--- src/rtl/dm_arb_pkg.sv ---
// Shared definitions for the data-memory arbiter: default widths and FSM state encoding.
package dm_arb_pkg;

  localparam int unsigned AW_DEF = 5;
  localparam int unsigned DW_DEF = 32;

  typedef enum logic [1:0] {
    IDLE  = 2'd0,
    ISSUE = 2'd1,
    RESP  = 2'd2
  } state_e;

endpackage

--- src/rtl/dm_arb_if.sv ---
// Requester/memory bundle for dm_arb; slave is the arbiter side, master the requester + memory side.
interface dm_arb_if #(
  parameter int unsigned AW = dm_arb_pkg::AW_DEF,
  parameter int unsigned DW = dm_arb_pkg::DW_DEF
);

  logic          req0, req1;
  logic          we0, we1;
  logic [AW-1:0] addr0, addr1;
  logic [DW-1:0] wdata0, wdata1;
  logic          gnt0, gnt1;
  logic          done0, done1;
  logic [DW-1:0] rdata;
  logic          busy;
  logic [AW-1:0] mem_A;
  logic [DW-1:0] mem_D;
  logic          mem_Memwrite;
  logic          mem_Memtoreg;
  logic [DW-1:0] mem_out;

  modport slave (
    input  req0, req1, we0, we1, addr0, addr1, wdata0, wdata1, mem_out,
    output gnt0, gnt1, done0, done1, rdata, busy,
           mem_A, mem_D, mem_Memwrite, mem_Memtoreg
  );

  modport master (
    output req0, req1, we0, we1, addr0, addr1, wdata0, wdata1, mem_out,
    input  gnt0, gnt1, done0, done1, rdata, busy,
           mem_A, mem_D, mem_Memwrite, mem_Memtoreg
  );

endinterface

--- src/rtl/dm_arb_rr_pick2.sv ---
// Two-way round-robin picker: a sole requester wins, a tie goes to the one not granted last.
module rr_pick2 (
  input  logic req0,
  input  logic req1,
  input  logic last,
  output logic winner,
  output logic valid
);

  always_comb begin
    valid  = req0 | req1;
    winner = (req0 & req1) ? ~last : req1;
  end

endmodule

--- src/rtl/dm_arb.sv ---
// Two-requester data-memory arbiter: IDLE -> ISSUE -> RESP, one access per three cycles.
module dm_arb
  import dm_arb_pkg::*;
#(
  parameter int unsigned AW = AW_DEF,
  parameter int unsigned DW = DW_DEF
) (
  input  logic    Clk,
  input  logic    Reset,
  dm_arb_if.slave bus
);

  state_e        state_q, state_d;
  logic          owner_q, owner_d;
  logic          last_q,  last_d;
  logic          we_q,    we_d;
  logic [AW-1:0] addr_q,  addr_d;
  logic [DW-1:0] wdata_q, wdata_d;
  logic [DW-1:0] rdata_q, rdata_d;

  logic pick_winner;
  logic pick_valid;

  rr_pick2 u_pick (
    .req0   (bus.req0),
    .req1   (bus.req1),
    .last   (last_q),
    .winner (pick_winner),
    .valid  (pick_valid)
  );

  always_ff @(posedge Clk or negedge Reset) begin
    if (!Reset) begin
      state_q <= IDLE;
      owner_q <= 1'b0;
      last_q  <= 1'b1;
      we_q    <= 1'b0;
      addr_q  <= '0;
      wdata_q <= '0;
      rdata_q <= '0;
    end else begin
      state_q <= state_d;
      owner_q <= owner_d;
      last_q  <= last_d;
      we_q    <= we_d;
      addr_q  <= addr_d;
      wdata_q <= wdata_d;
      rdata_q <= rdata_d;
    end
  end

  // addr_q/wdata_q only load on a grant, so they double as the held mem_A/mem_D values.
  always_comb begin
    state_d = state_q;
    owner_d = owner_q;
    last_d  = last_q;
    we_d    = we_q;
    addr_d  = addr_q;
    wdata_d = wdata_q;
    rdata_d = rdata_q;
    case (state_q)
      IDLE: begin
        if (pick_valid) begin
          state_d = ISSUE;
          owner_d = pick_winner;
          last_d  = pick_winner;
          we_d    = pick_winner ? bus.we1    : bus.we0;
          addr_d  = pick_winner ? bus.addr1  : bus.addr0;
          wdata_d = pick_winner ? bus.wdata1 : bus.wdata0;
        end
      end
      ISSUE: state_d = RESP;
      RESP: begin
        state_d = IDLE;
        if (!we_q) rdata_d = bus.mem_out;
      end
      default: state_d = IDLE;
    endcase
  end

  // Memory read data lands after the ISSUE edge, so rdata bypasses mem_out during RESP
  // and the captured copy holds it from then on.
  always_comb begin
    bus.gnt0         = (state_q != IDLE) && !owner_q;
    bus.gnt1         = (state_q != IDLE) &&  owner_q;
    bus.done0        = (state_q == RESP) && !owner_q;
    bus.done1        = (state_q == RESP) &&  owner_q;
    bus.busy         = (state_q != IDLE);
    bus.mem_Memwrite = (state_q == ISSUE) &&  we_q;
    bus.mem_Memtoreg = (state_q == ISSUE) && !we_q;
    bus.mem_A        = addr_q;
    bus.mem_D        = wdata_q;
    bus.rdata        = ((state_q == RESP) && !we_q) ? bus.mem_out : rdata_q;
  end

endmodule

--- src/flat_wrapper.sv ---
// flat-port wrapper written by rule: the top's interface ports become plain ports
module dm_arb_flat import dm_arb_pkg::*;
#(
  parameter int unsigned AW = AW_DEF,
  parameter int unsigned DW = DW_DEF
)
  (Clk, Reset, bus_req0, bus_req1, bus_we0, bus_we1, bus_addr0, bus_addr1, bus_wdata0, bus_wdata1, bus_mem_out, bus_gnt0, bus_gnt1, bus_done0, bus_done1, bus_rdata, bus_busy, bus_mem_A, bus_mem_D, bus_mem_Memwrite, bus_mem_Memtoreg);
  dm_arb_if #(.AW(AW), .DW(DW)) bus_i ();
  input  logic Clk;
  input  logic Reset;
  input wire logic [$bits(bus_i.req0)-1:0] bus_req0;
  input wire logic [$bits(bus_i.req1)-1:0] bus_req1;
  input wire logic [$bits(bus_i.we0)-1:0] bus_we0;
  input wire logic [$bits(bus_i.we1)-1:0] bus_we1;
  input wire logic [$bits(bus_i.addr0)-1:0] bus_addr0;
  input wire logic [$bits(bus_i.addr1)-1:0] bus_addr1;
  input wire logic [$bits(bus_i.wdata0)-1:0] bus_wdata0;
  input wire logic [$bits(bus_i.wdata1)-1:0] bus_wdata1;
  input wire logic [$bits(bus_i.mem_out)-1:0] bus_mem_out;
  output wire logic [$bits(bus_i.gnt0)-1:0] bus_gnt0;
  output wire logic [$bits(bus_i.gnt1)-1:0] bus_gnt1;
  output wire logic [$bits(bus_i.done0)-1:0] bus_done0;
  output wire logic [$bits(bus_i.done1)-1:0] bus_done1;
  output wire logic [$bits(bus_i.rdata)-1:0] bus_rdata;
  output wire logic [$bits(bus_i.busy)-1:0] bus_busy;
  output wire logic [$bits(bus_i.mem_A)-1:0] bus_mem_A;
  output wire logic [$bits(bus_i.mem_D)-1:0] bus_mem_D;
  output wire logic [$bits(bus_i.mem_Memwrite)-1:0] bus_mem_Memwrite;
  output wire logic [$bits(bus_i.mem_Memtoreg)-1:0] bus_mem_Memtoreg;
  assign bus_i.req0 = bus_req0;
  assign bus_i.req1 = bus_req1;
  assign bus_i.we0 = bus_we0;
  assign bus_i.we1 = bus_we1;
  assign bus_i.addr0 = bus_addr0;
  assign bus_i.addr1 = bus_addr1;
  assign bus_i.wdata0 = bus_wdata0;
  assign bus_i.wdata1 = bus_wdata1;
  assign bus_i.mem_out = bus_mem_out;
  assign bus_gnt0 = bus_i.gnt0;
  assign bus_gnt1 = bus_i.gnt1;
  assign bus_done0 = bus_i.done0;
  assign bus_done1 = bus_i.done1;
  assign bus_rdata = bus_i.rdata;
  assign bus_busy = bus_i.busy;
  assign bus_mem_A = bus_i.mem_A;
  assign bus_mem_D = bus_i.mem_D;
  assign bus_mem_Memwrite = bus_i.mem_Memwrite;
  assign bus_mem_Memtoreg = bus_i.mem_Memtoreg;
  dm_arb #(.AW(AW), .DW(DW)) u_core (.Clk(Clk), .Reset(Reset), .bus(bus_i));
endmodule
--- config.mk ---
export PLATFORM = asap7
export DESIGN_NAME = dm_arb_flat
export DESIGN_NICKNAME = d
export VERILOG_FILES = /design/src/rtl/dm_arb_pkg.sv /design/src/rtl/dm_arb_if.sv /design/src/rtl/dm_arb_rr_pick2.sv /design/src/rtl/dm_arb.sv /design/src/flat_wrapper.sv
export SDC_FILE = /design/constraint.sdc
export NUM_CORES = 1
export LEC_CHECK = 0
export BUFFER_PORTS_ARGS = -buffer_cell BUFx2_ASAP7_75t_R
export CAP_MARGIN = 0
export CORE_UTILIZATION = 32
export CORNER = BC
export DETAILED_ROUTE_END_ITERATION = 6
export GPL_TIMING_DRIVEN = 0
export RECOVER_POWER = 50
export SETUP_SLACK_MARGIN = 40.0
export SYNTH_ARGS = -nofsm -noshare
export SYNTH_HDL_FRONTEND = slang
export SYNTH_SLANG_ARGS = --single-unit
--- constraint.sdc ---
# times in ps, capacitances in fF
create_clock -name Clk -period 220 [get_ports Clk]
set_input_delay 44 -clock Clk [delete_from_list [all_inputs] [get_ports Clk]]
set_output_delay 44 -clock Clk [all_outputs]
set_load 1 [all_outputs]
Word level (Yosys, flattened, before mapping)
Index checks and enable logic that the tools add are counted.

cells by class
  equal/unequal tests = 3
  muxes and demuxes = 7
  bitwise operators = 4
  reduce and logical (&&, ||, !) cells = 13

operator list
  operator                                                                  number
  32-bit 2-to-1 mux                                                         2
  1-bit logical AND                                                         7
  5-bit 2-to-1 mux                                                          1
  2-bit case mux with 2 select lines                                        1
  2-bit AND reduction                                                       2
  2-bit by 1-bit equality test with 1-bit output (second input constant)    1
  2-bit equality test (second input constant)                               1
  1-bit zero test                                                           2
  2-bit zero test                                                           1
  1-bit 2-to-1 mux                                                          2
  2-bit 2-to-1 mux                                                          1
  2-bit by 1-bit inequality test with 1-bit output (second input constant)  1
  1-bit NOT                                                                 2
  2-bit nonzero test                                                        1
  1-bit AND                                                                 1
  1-bit OR                                                                  1

storage, ports and cells
  flip-flop bits (word level) = 74
  input port bits = 112
  output and inout bits = 76
  word-level logic and storage cells = 34

Depth between registers and ports, before layout
Gate-level depths: netlist of run 1.

  word-level depth = 3
  gate-level depth with buffers = 6
  mapped depth without buffers = 4

By module
From an unflattened synthesis of run 1, not the netlist that was laid out.

second synthesis, totals
  cell total of the unflattened synthesis = 414
  area total of the unflattened synthesis = 55.768 µm²

by module, submodules not included
  module    times used  cells each  area an instance (µm²)  seq. area each (µm²)
  dm_arb    1           411         55.506                  28.052
  rr_pick2  1           3           0.262                   0.000

Least setup slack after synthesis of run 1
Ideal clock, no wire load.

  path type = reg-to-output
  start = register u_core.state_q[1]
  end = output port bus_rdata[10]
  arrival time = 160.1 ps
  data required time = 176.0 ps
  setup slack = 15.9 ps
  cell stages (with the launch flop) = 7
  path buffers = 2
  path through = DFFASRHQNx1 -> INVx1 -> AND3x1 -> BUFx3 -> BUFx6f -> NOR2x1 -> AO21x1

on the way
  word-level cells in the longest chain between the ends = 3

ends and longest elaborated chain
  item                      line                text
  start: declaration        dm_arb.sv:13        state_e state_q, state_d;
  start signal: assignment  dm_arb.sv:42        state_q <= state_d;
  2-bit equality test       dm_arb.sv:93        bus.rdata = ((state_q == RESP) && !we_q) ? bus.mem_out : rdata_q;
  1-bit logical AND         dm_arb.sv:93
  32-bit 2-to-1 mux         dm_arb.sv:93
  end: declaration          flat_wrapper.sv:24  output wire logic [$bits(bus_i.rdata)-1:0] bus_rdata;

Every way passes these cells.

Worst setup path after layout of run 1
  start = register u_core.state_q[1]
  end = output port bus_rdata[11]

The elaborated chain is that of the path after synthesis.

==> flow_metrics.tcl, run 1 <==
set metrics [dict create \
    clk_latency_ps 47 \
    final_cell_mix "BUFx2, DFFASRHQNx1, TIEHIx1" \
    drc 0 \
    grtUsagem3_pct 14.2 \
    p_per_area_nw_per_um2 39200 \
    ys_types 18 \
    clock_path_buffers 2 \
    die_area_um2 216 \
    drv_slew 0 \
    fin_crit_ps 249 \
    slew_headroom_pct 20.3 \
    fp.dieW_um 14.7 \
    start_util_pct 32.8 \
    busiest_layer "M2" \
    grt_use_total_pct 7.51 \
    power.leakage_nw 39.8 \
    port-buffer-count 187 \
    drtIter0Drc 70 \
    core_um2 157 \
    required_ps 176 \
    ys_warn_count 1 \
    setup-violations-final 32 \
    multi_input_area_um2 19.6 \
    n_antenna_cell 0 \
    critPathKind "reg2out" \
    r2r_cells 8 \
    ios 188 \
    whs_ps 9.61 \
    timing.rr.end "u_core.bus.mem_A[2]" \
    grt_pass1_vias 4212 \
    htreeDepth 3 \
    end_kind "output pin" \
    failed_checks "setup timing" \
    hpwl_um 1030 \
    seqPwrFrac_pct 31.4 \
    drive_gt1_share_pct 54.7 \
    vias_per_cell 5.74 \
    clkTransAtPathRegs_ps 19 \
    grt.overflow.total 0 \
    skew_ps 2.69 \
    fin_ws_ps -28.8 \
    grt_first_pass_wirelength_um 2030 \
    fmax_ghz 4.02 \
    hold_buffers 0 \
    switchingPower_mw 0.992 \
    async_flop_share_pct 100 \
    grt_setup_unrepaired "true" \
    synth_area_um2 51.5 \
    status "finished with violations" \
    timing.rr.start "u_core.state_q[0]" \
    min_to "u_core.rdata_q[27]" \
    regArea_um2 28.1 \
    m3_length_um 621 \
    postRouteAntennaNets 0 \
    internal-power_mw 2.10 \
    fin_util_pct 50.2 \
    rrSetupSlack_ps 31 \
    switching_share_pct 32.1 \
    path_max_fanout 10 \
    peakVddDrop_v 0.00767 \
    m2_length_um 473 \
    power_frac_comb_pct 56.9 \
    ys_seq_area_share_pct 54.4 \
    worst_pin_slew_ps 255 \
    grt_start_max_net_pins 75 \
    hold_violations 0 \
    hold_depth 2 \
    area_growth_pct 52.9 \
    cap_violations 0 \
    critPathLaunchType "flip-flop" \
    hp-class "in2reg" \
    post_drt_wl_per_cell_um 1.85 \
    use_m2_pct 15.0 \
    yosys_register_bits 74 \
    cts_made_buffers 9 \
    route.vias.total 4265 \
    finalNetCount 758 \
    layout_commonest_cell "BUFx2" \
    clock-sinks 74 \
    min_from "bus_mem_out[27]" \
    crit_arrival_ps 205 \
    cts-root-buf "BUFx4" \
    globalplace.congestion 0.556 \
    wl_um 1370 \
    syn_inst 336 \
    startpoint "u_core.state_q[1]" \
    clock_power_share_pct 11.7 \
    finalCritPeriodShare_pct 113 \
    fillers 857 \
    drtPass1Iterations 3 \
    num_rows 46 \
    wl_m4_um 161 \
    grtUsagem4_pct 3.61 \
    syn_area_per_cell_um2 0.153 \
    ys.flop_type "DFFASRHQNx1" \
    fp.dieH_um 14.7 \
    cts_tree "built" \
]
[kinds of logic after synthesis]
kind of cell / Yosys count / share of synthesized area (%)
other: 1 / 0.0849
buffers and inverters: 69 / 8.26
AOI/OAI and AO/OA: 113 / 23.7
and+or+nand+nor: 79 / 13.6
DFF: 74 / 54.4
[per-layer routing]
layer | up-vias | share of wire, %
M2 | 2212 | 34
M7 | - | 0
M3 | 294 | 45
M1 | 1649 | -
M4 | 110 | 12
M5 | 0 | 8.4
M6 | 0 | 0
[power groups by stage]
stage / sequential, mW / clock, mW / combinational [mW]
2_1_floorplan: 0.980 / 0 / 0.940
3_3_place_gp: 0.990 / 0 / 1.40
3_5_place_dp: 0.992 / 0 / 1.40
4_1_cts: 0.965 / 0.371 / 1.56
5_1_grt: 0.980 / 0.385 / 1.84
6_report: 0.970 / 0.362 / 1.76
[worst max path at each step]
stage                         end  slack, ps  depth (start not counted)
floorplan           bus_rdata[10]         19                          6
global placement    bus_rdata[17]         -5                          7
detailed placement  bus_rdata[19]         -7                          7
CTS                 bus_rdata[22]        -28                          7
global route        bus_rdata[22]        -37                          7
finish              bus_rdata[11]        -29                          7
[stage by stage]
step	power (mW)	TNS, ps	std cells	area (µm²)	setup WS [ps]
after detailed placement	2.40	-164	688	71.1	-6.72
after floorplan	1.92	0	409	54.8	19.3
final	3.09	-809	743	78.8	-28.8
after global routing	3.21	-1079	743	78.8	-36.8
after global placement	2.39	-129	688	71.1	-5.28
after CTS	2.89	-832	715	75.3	-28.3
[area by class of cell]
class	count	share of cell area, %
Timing Repair Buffer	226	23.1
Inverter	46	2.61
Sequential cell	74	35.6
Tap cell	92	3.40
Buffer	23	4.03
Clock inverter	5	0.518
Clock buffer	11	1.76
Tie cell	74	4.11
Multi-Input combinational cell	192	24.9
[sequential cells by signal (all words and copies together) (netlist names)]
register	count
u_core.last_q	1
u_core.bus.mem_A	5
u_core.we_q	1
u_core.state_q	2
u_core.owner_q	1
u_core.rdata_q	32
u_core.bus.mem_D	32
[worst max-delay path, stage by stage, from the launching register on]
cell and delay, ps:
DFFASRHQNx1 45, INVx1 13, AND3x4 24, BUFx12f 15
BUFx12f 15, NOR2x1 8, AO21x1 19, BUFx3 14
[timing repair]
action / in CTS / in global routing
endpoints found under the setup margin: 69 / 74
resized for setup: 55 / 26
cloned: 2 / 4
pin swaps: 12 / 16
setup buffers: 9 / 24
[synthesized netlist by cell type, drive strengths merged (2+ instances only)]
| library cell | count | area [µm²] |
|---|---|---|
| DFFASRHQN | 74 | 28.1 |
| AO21 | 71 | 6.23 |
| INV | 46 | 2.03 |
| AND2 | 41 | 3.59 |
| OA22 | 38 | 5.54 |
| NOR2 | 31 | 2.71 |
| BUF | 23 | 2.23 |
| AND3 | 5 | 0.437 |
| AO32 | 2 | 0.233 |
| OA21 | 2 | 0.204 |
Power figures use the tool's default switching activity.
==> run 2, diff against run 1 <==
--- a/config.mk
+++ b/config.mk
@@ -5,12 +5,14 @@
 export SDC_FILE = /design/constraint.sdc
 export NUM_CORES = 1
 export LEC_CHECK = 0
+export ABC_CLOCK_PERIOD_IN_PS = 220
 export BUFFER_PORTS_ARGS = -buffer_cell BUFx2_ASAP7_75t_R
 export CAP_MARGIN = 0
 export CORE_UTILIZATION = 32
 export CORNER = BC
 export DETAILED_ROUTE_END_ITERATION = 6
 export GPL_TIMING_DRIVEN = 0
+export PLACE_DENSITY = 0.66
 export RECOVER_POWER = 50
 export SETUP_SLACK_MARGIN = 40.0
 export SYNTH_ARGS = -nofsm -noshare
==> run 2 against run 1 <==
Largest power group unchanged. First-iteration DRC count increased by 11%. Sequential share of layout area decreased by 1.5 points. Flip-flop and latch count did not move. Count of clock-buffer cells in the layout unchanged. Via count grew 4.4%. The run still ends with setup timing unresolved. Die area did not move. Highest routed layer unchanged.
==> flow_metrics.tcl, run 2 (synthesized netlist as in run 1, its figures left out) <==
set metrics [dict create \
    setup-violations-final 32 \
    final_cell_mix "BUFx2, DFFASRHQNx1, TIEHIx1" \
    grt_setup_unrepaired "true" \
    clock-sinks 74 \
    power.leakage_nw 43.2 \
    grt_pass1_vias 4426 \
    hpwl_um 1040 \
    clock_path_buffers 2 \
    cts-root-buf "BUFx4" \
    crit_arrival_ps 206 \
    drv_slew 0 \
    grt_start_max_net_pins 75 \
    wl_um 1480 \
    core_um2 157 \
    clkTransAtPathRegs_ps 18 \
    switching_share_pct 32.2 \
    htreeDepth 3 \
    p_per_area_nw_per_um2 40400 \
    switchingPower_mw 1.07 \
    cts_tree "built" \
    fin_util_pct 52.4 \
    path_max_fanout 7 \
    cts_made_buffers 9 \
    end_kind "output pin" \
    port-buffer-count 187 \
    slowest_delay_ps 44 \
    critPathKind "reg2out" \
    post_drt_wl_per_cell_um 1.94 \
    finalCritPeriodShare_pct 114 \
    m2_length_um 495 \
    skew_ps 2.60 \
    drc 0 \
    cp_common_cell "BUFx12f" \
    required_ps 176 \
    clk_latency_ps 47 \
    cp_cell_sequence "INVx1 -> AND3x4 -> BUFx12f -> BUFx12f -> NOR2x2 -> AO21x1 -> BUFx3" \
    drtPass1Iterations 3 \
    die_area_um2 216 \
    internal-power_mw 2.25 \
    finalPower_mw 3.32 \
    finalNetCount 775 \
    status "finished with violations" \
    ios 188 \
    vias_per_cell 5.86 \
    fmax_ghz 3.99 \
    clock_power_share_pct 10.8 \
    n_antenna_cell 0 \
    cap_violations 0 \
    drtIter0Drc 78 \
    slew_headroom_pct 20.1 \
    drive_gt1_share_pct 57.2 \
    m3_length_um 657 \
    fp.dieH_um 14.7 \
    fillers 773 \
    start_util_pct 32.8 \
    worst_pin_slew_ps 256 \
    num_rows 46 \
    hold_violations 0 \
    layout_commonest_cell "BUFx2" \
    grt_first_pass_wirelength_um 2150 \
    hp-class "in2reg" \
    crit_slowest_cell "DFFASRHQNx1" \
    fin_ws_ps -30.5 \
    seqPwrFrac_pct 29.6 \
    grt_use_total_pct 8.00 \
    postRouteAntennaNets 0 \
    globalplace.congestion 0.582 \
    peakVddDrop_v 0.00785 \
    failed_checks "setup timing" \
    hold_buffers 0 \
    fp.dieW_um 14.7 \
    route.vias.total 4452 \
    grt.overflow.total 0 \
    critPathLaunchType "flip-flop" \
    wl_m4_um 214 \
    area_growth_pct 59.5 \
    power_frac_comb_pct 59.7 \
    fin_crit_ps 250 \
]
==> run 2: changes by cell type in the layout (fill, tap and decap cells not counted), sizes merged <==
cell,previous run,this run
BUF,260,277
==> run 2: worst paths after layout <==
check	start	end	slack, ps	cells past startpoint
max in group asynchronous	Reset	u_core.last_q	83	1
hold / removal	bus_mem_out[25]	u_core.rdata_q[25]	10	2
min in group asynchronous	Reset	u_core.rdata_q[2]	37	1
setup reg to reg	u_core.state_q[0]	u_core.bus.mem_D[21]	16	9
setup / recovery	u_core.state_q[1]	bus_rdata[7]	-30	7
hold reg to reg	u_core.rdata_q[5]	u_core.rdata_q[5]	48	2
==> run 2: timing repair <==
| item | in CTS | in global routing |
|---|---|---|
| pin swaps | 40 | 32 |
| resized for setup | 82 | 40 |
| setup buffers | 31 | 15 |
| cloned | 4 | 6 |
| setup endpoints to repair | 67 | 80 |
==> run 2: final cells by class <==
type                       instances  area [µm²]  area share (%)
tap                               92        2.68            3.26
buffer                            23        3.76            4.58
tie                               74        3.24            3.94
clock buffer                      11        1.33            1.61
timing repair buffer             243        20.5            25.0
inverter                          46        2.07            2.52
multi-input combinational        192        20.1            24.5
clock inverter                     5       0.437           0.532
sequential                        74        28.1            34.1
==> run 2: through the flow <==
step	std cells	worst slack (ps)	hold WS (ps)	area (µm²)	setup TNS, ps
final	760	-30.5	9.66	82.2	-850
after global routing	760	-39.1	5.92	82.2	-1159
after CTS	739	-26.2	7.59	78.2	-791
after detailed placement	688	-5.71	47.9	71.1	-110
after global placement	688	-3.99	48.5	71.1	-95.7
after floorplan	409	19.3	18.2	54.8	0
==> run 2: worst max-delay path, delay by kind of cell, from the launching register on <==
family | cells | cell delay (ps)
buf+inv | 4 | 60
compound gates | 1 | 20
simple gates | 2 | 30
flops | 1 | 44
==> run 2: metal layers <==
metal	part of all wire [%]	track usage, %	vias to the layer above
M1	-	-	1683
M2	34	16.3	2315
M3	44	14.6	353
M4	14	4.50	101
M5	7.4	4.23	0
M6	0	0	0
M7	0	0	-
==> run 2: power groups by stage <==
stage | logic (mW) | registers, mW | clock network, mW
after global routing | 2.06 | 0.992 | 0.380
after global placement | 1.39 | 0.990 | 0
after floorplan | 0.940 | 0.980 | 0
after CTS | 1.74 | 0.969 | 0.364
after detailed placement | 1.40 | 0.993 | 0
final | 1.98 | 0.981 | 0.357
==> run 3, diff against run 2 <==
==> constraint.sdc (replaced) <==
# times in ps, capacitances in fF
create_clock -name Clk -period 220 [get_ports Clk]
set_input_delay 22 -clock Clk [delete_from_list [all_inputs] [get_ports Clk]]
set_output_delay 22 -clock Clk [all_outputs]
set_load 1 [all_outputs]
==> run 3 against run 2 <==
Critical path type unchanged. Combinational power about the same. Wire length increased by 6.8%. Highest routed layer unchanged. Final area increased by 8.9%. The run still ends with setup timing unresolved. Critical endpoint is now bus_rdata[19].
==> flow_metrics.tcl, run 3 (synthesized netlist as in run 1, its figures left out) <==
set metrics [dict create \
    wl_um 1580 \
    totalNegativeSetupSlack_ps -161 \
    core_um2 157 \
    critPathBufInv 4 \
    cap_violations 0 \
    drtPass1Iterations 4 \
    n_antenna_cell 0 \
    fmax_ghz 4.38 \
    failed_checks "setup timing" \
    placed_area_um2 71.1 \
    hold_violations 0 \
    port-buffer-count 187 \
    clock-sinks 74 \
    drtIter0Drc 90 \
    grt_setup_unrepaired "true" \
    critPathLaunchType "flip-flop" \
    cts-root-buf "BUFx4" \
    place_inst 688 \
    slowest_delay_ps 44 \
    cts_made_buffers 9 \
    hp-class "in2reg" \
    grt_first_pass_wirelength_um 2260 \
    skew_ps 2.47 \
    drv_slew 0 \
    start_util_pct 32.8 \
    area_growth_pct 73.7 \
    grt_use_total_pct 8.37 \
    hpwl_um 1040 \
    finalNetCount 880 \
    globalplace.congestion 0.582 \
    status "finished with violations" \
    setup-violations-final 30 \
    drc 0 \
    postRouteAntennaNets 0 \
    vias_per_cell 5.72 \
    fin_util_pct 57.0 \
    whs_ps 2.47 \
    clkTransAtPathRegs_ps 18 \
    finalPower_mw 3.34 \
    path_max_fanout 7 \
    slew_headroom_pct 19.3 \
    clock_path_buffers 2 \
    finalCritPeriodShare_pct 104 \
    end_kind "output pin" \
    htreeDepth 3 \
    grt_pass1_vias 4699 \
    layout_commonest_cell "BUFx2" \
    die_area_um2 216 \
    cp_cell_sequence "INVx1 -> AND3x4 -> BUFx12f -> BUFx12f -> NOR2x1 -> AO21x1 -> BUFx3" \
    final_cell_mix "BUFx2, BUFx3, DFFASRHQNx1, TIEHIx1, AO21x1" \
    fp.dieW_um 14.7 \
    power.leakage_nw 47.4 \
    crit_arrival_ps 206 \
    p_per_area_nw_per_um2 37300 \
    post_drt_wl_per_cell_um 1.82 \
    cp_top_family "buffers and inverters" \
    drive_gt1_share_pct 63.1 \
    final_cell_count_no_fill 865 \
    grt_start_max_net_pins 75 \
    required_ps 198 \
    place_ws_ps 16.3 \
    peakVddDrop_v 0.00785 \
    worst_pin_slew_ps 258 \
    fin_area_um2 89.5 \
    clk_latency_ps 47 \
    critPathKind "reg2out" \
    fin_crit_ps 228 \
    route.vias.total 4945 \
    cp_common_cell "BUFx12f" \
    ios 188 \
    num_rows 46 \
    fp.dieH_um 14.7 \
    fillers 733 \
    fin_ws_ps -8.06 \
    crit_slowest_cell "DFFASRHQNx1" \
    cts_tree "built" \
    grt.overflow.total 0 \
]
[run 3: cell count changes in the layout (fill, tap and decap cells not counted)]
cell     change
BUFx12f      -2
BUFx4        +1
BUFx2      +102
BUFx6f       -2
NOR2x2       +1
BUFx3        +6
NOR2x1       -1
[run 3: power breakdown]
group / switching (mW) / internal, mW / total [mW]
clock network: 0.195 / 0.163 / 0.357
registers: 0.113 / 0.872 / 0.985
logic: 0.773 / 1.23 / 2.00
total: 1.08 / 2.26 / 3.34
[run 3: worst min-delay path: stages]
cell    delay [ps]
BUFx2           11
AO21x1          14
OA22x2          17
[run 3: worst paths after layout]
path                                       from                    to  slack, ps  cells after the start
max                           u_core.state_q[1]         bus_rdata[19]         -8                      7
min                               bus_wdata1[1]   u_core.bus.mem_D[1]          2                      3
max reg2reg                   u_core.state_q[0]  u_core.bus.mem_D[28]         30                      8
min reg2reg                u_core.bus.mem_D[21]  u_core.bus.mem_D[21]         49                      2
max in group asynchronous                 Reset         u_core.last_q        104                      1
min in group asynchronous                 Reset     u_core.rdata_q[6]         19                      1
[run 3: area by class of cell]
cell class	count	area, µm²	area share, %
timing repair buffer	348	28.1	31.4
sequential	74	28.1	31.3
multi-input combinational	192	20.2	22.5
inverter	46	2.07	2.31
clock buffer	11	1.33	1.48
clock inverter	5	0.437	0.489
buffer	23	3.47	3.88
tie	74	3.24	3.62
tap	92	2.68	3.00
[run 3: routing by layer]
metal	global-route usage, %	part of all wire [%]	wire [µm]	up-vias
M1	-	-	-	1893
M3	16.1	47	741	385
M4	4.47	13	204	103
M7	0	0	0	-
M2	16.8	34	529	2564
M6	0	0	0	0
M5	3.94	6.5	102	0
[run 3: repair_timing]
action                                 CTS  global route
setup buffers                           31            16
endpoints found under the hold margin   43            35
pin swaps                               11            13
setup endpoints to repair               66            76
hold buffers                            50            53
resized for setup                       65            54
gates cloned                             4             7
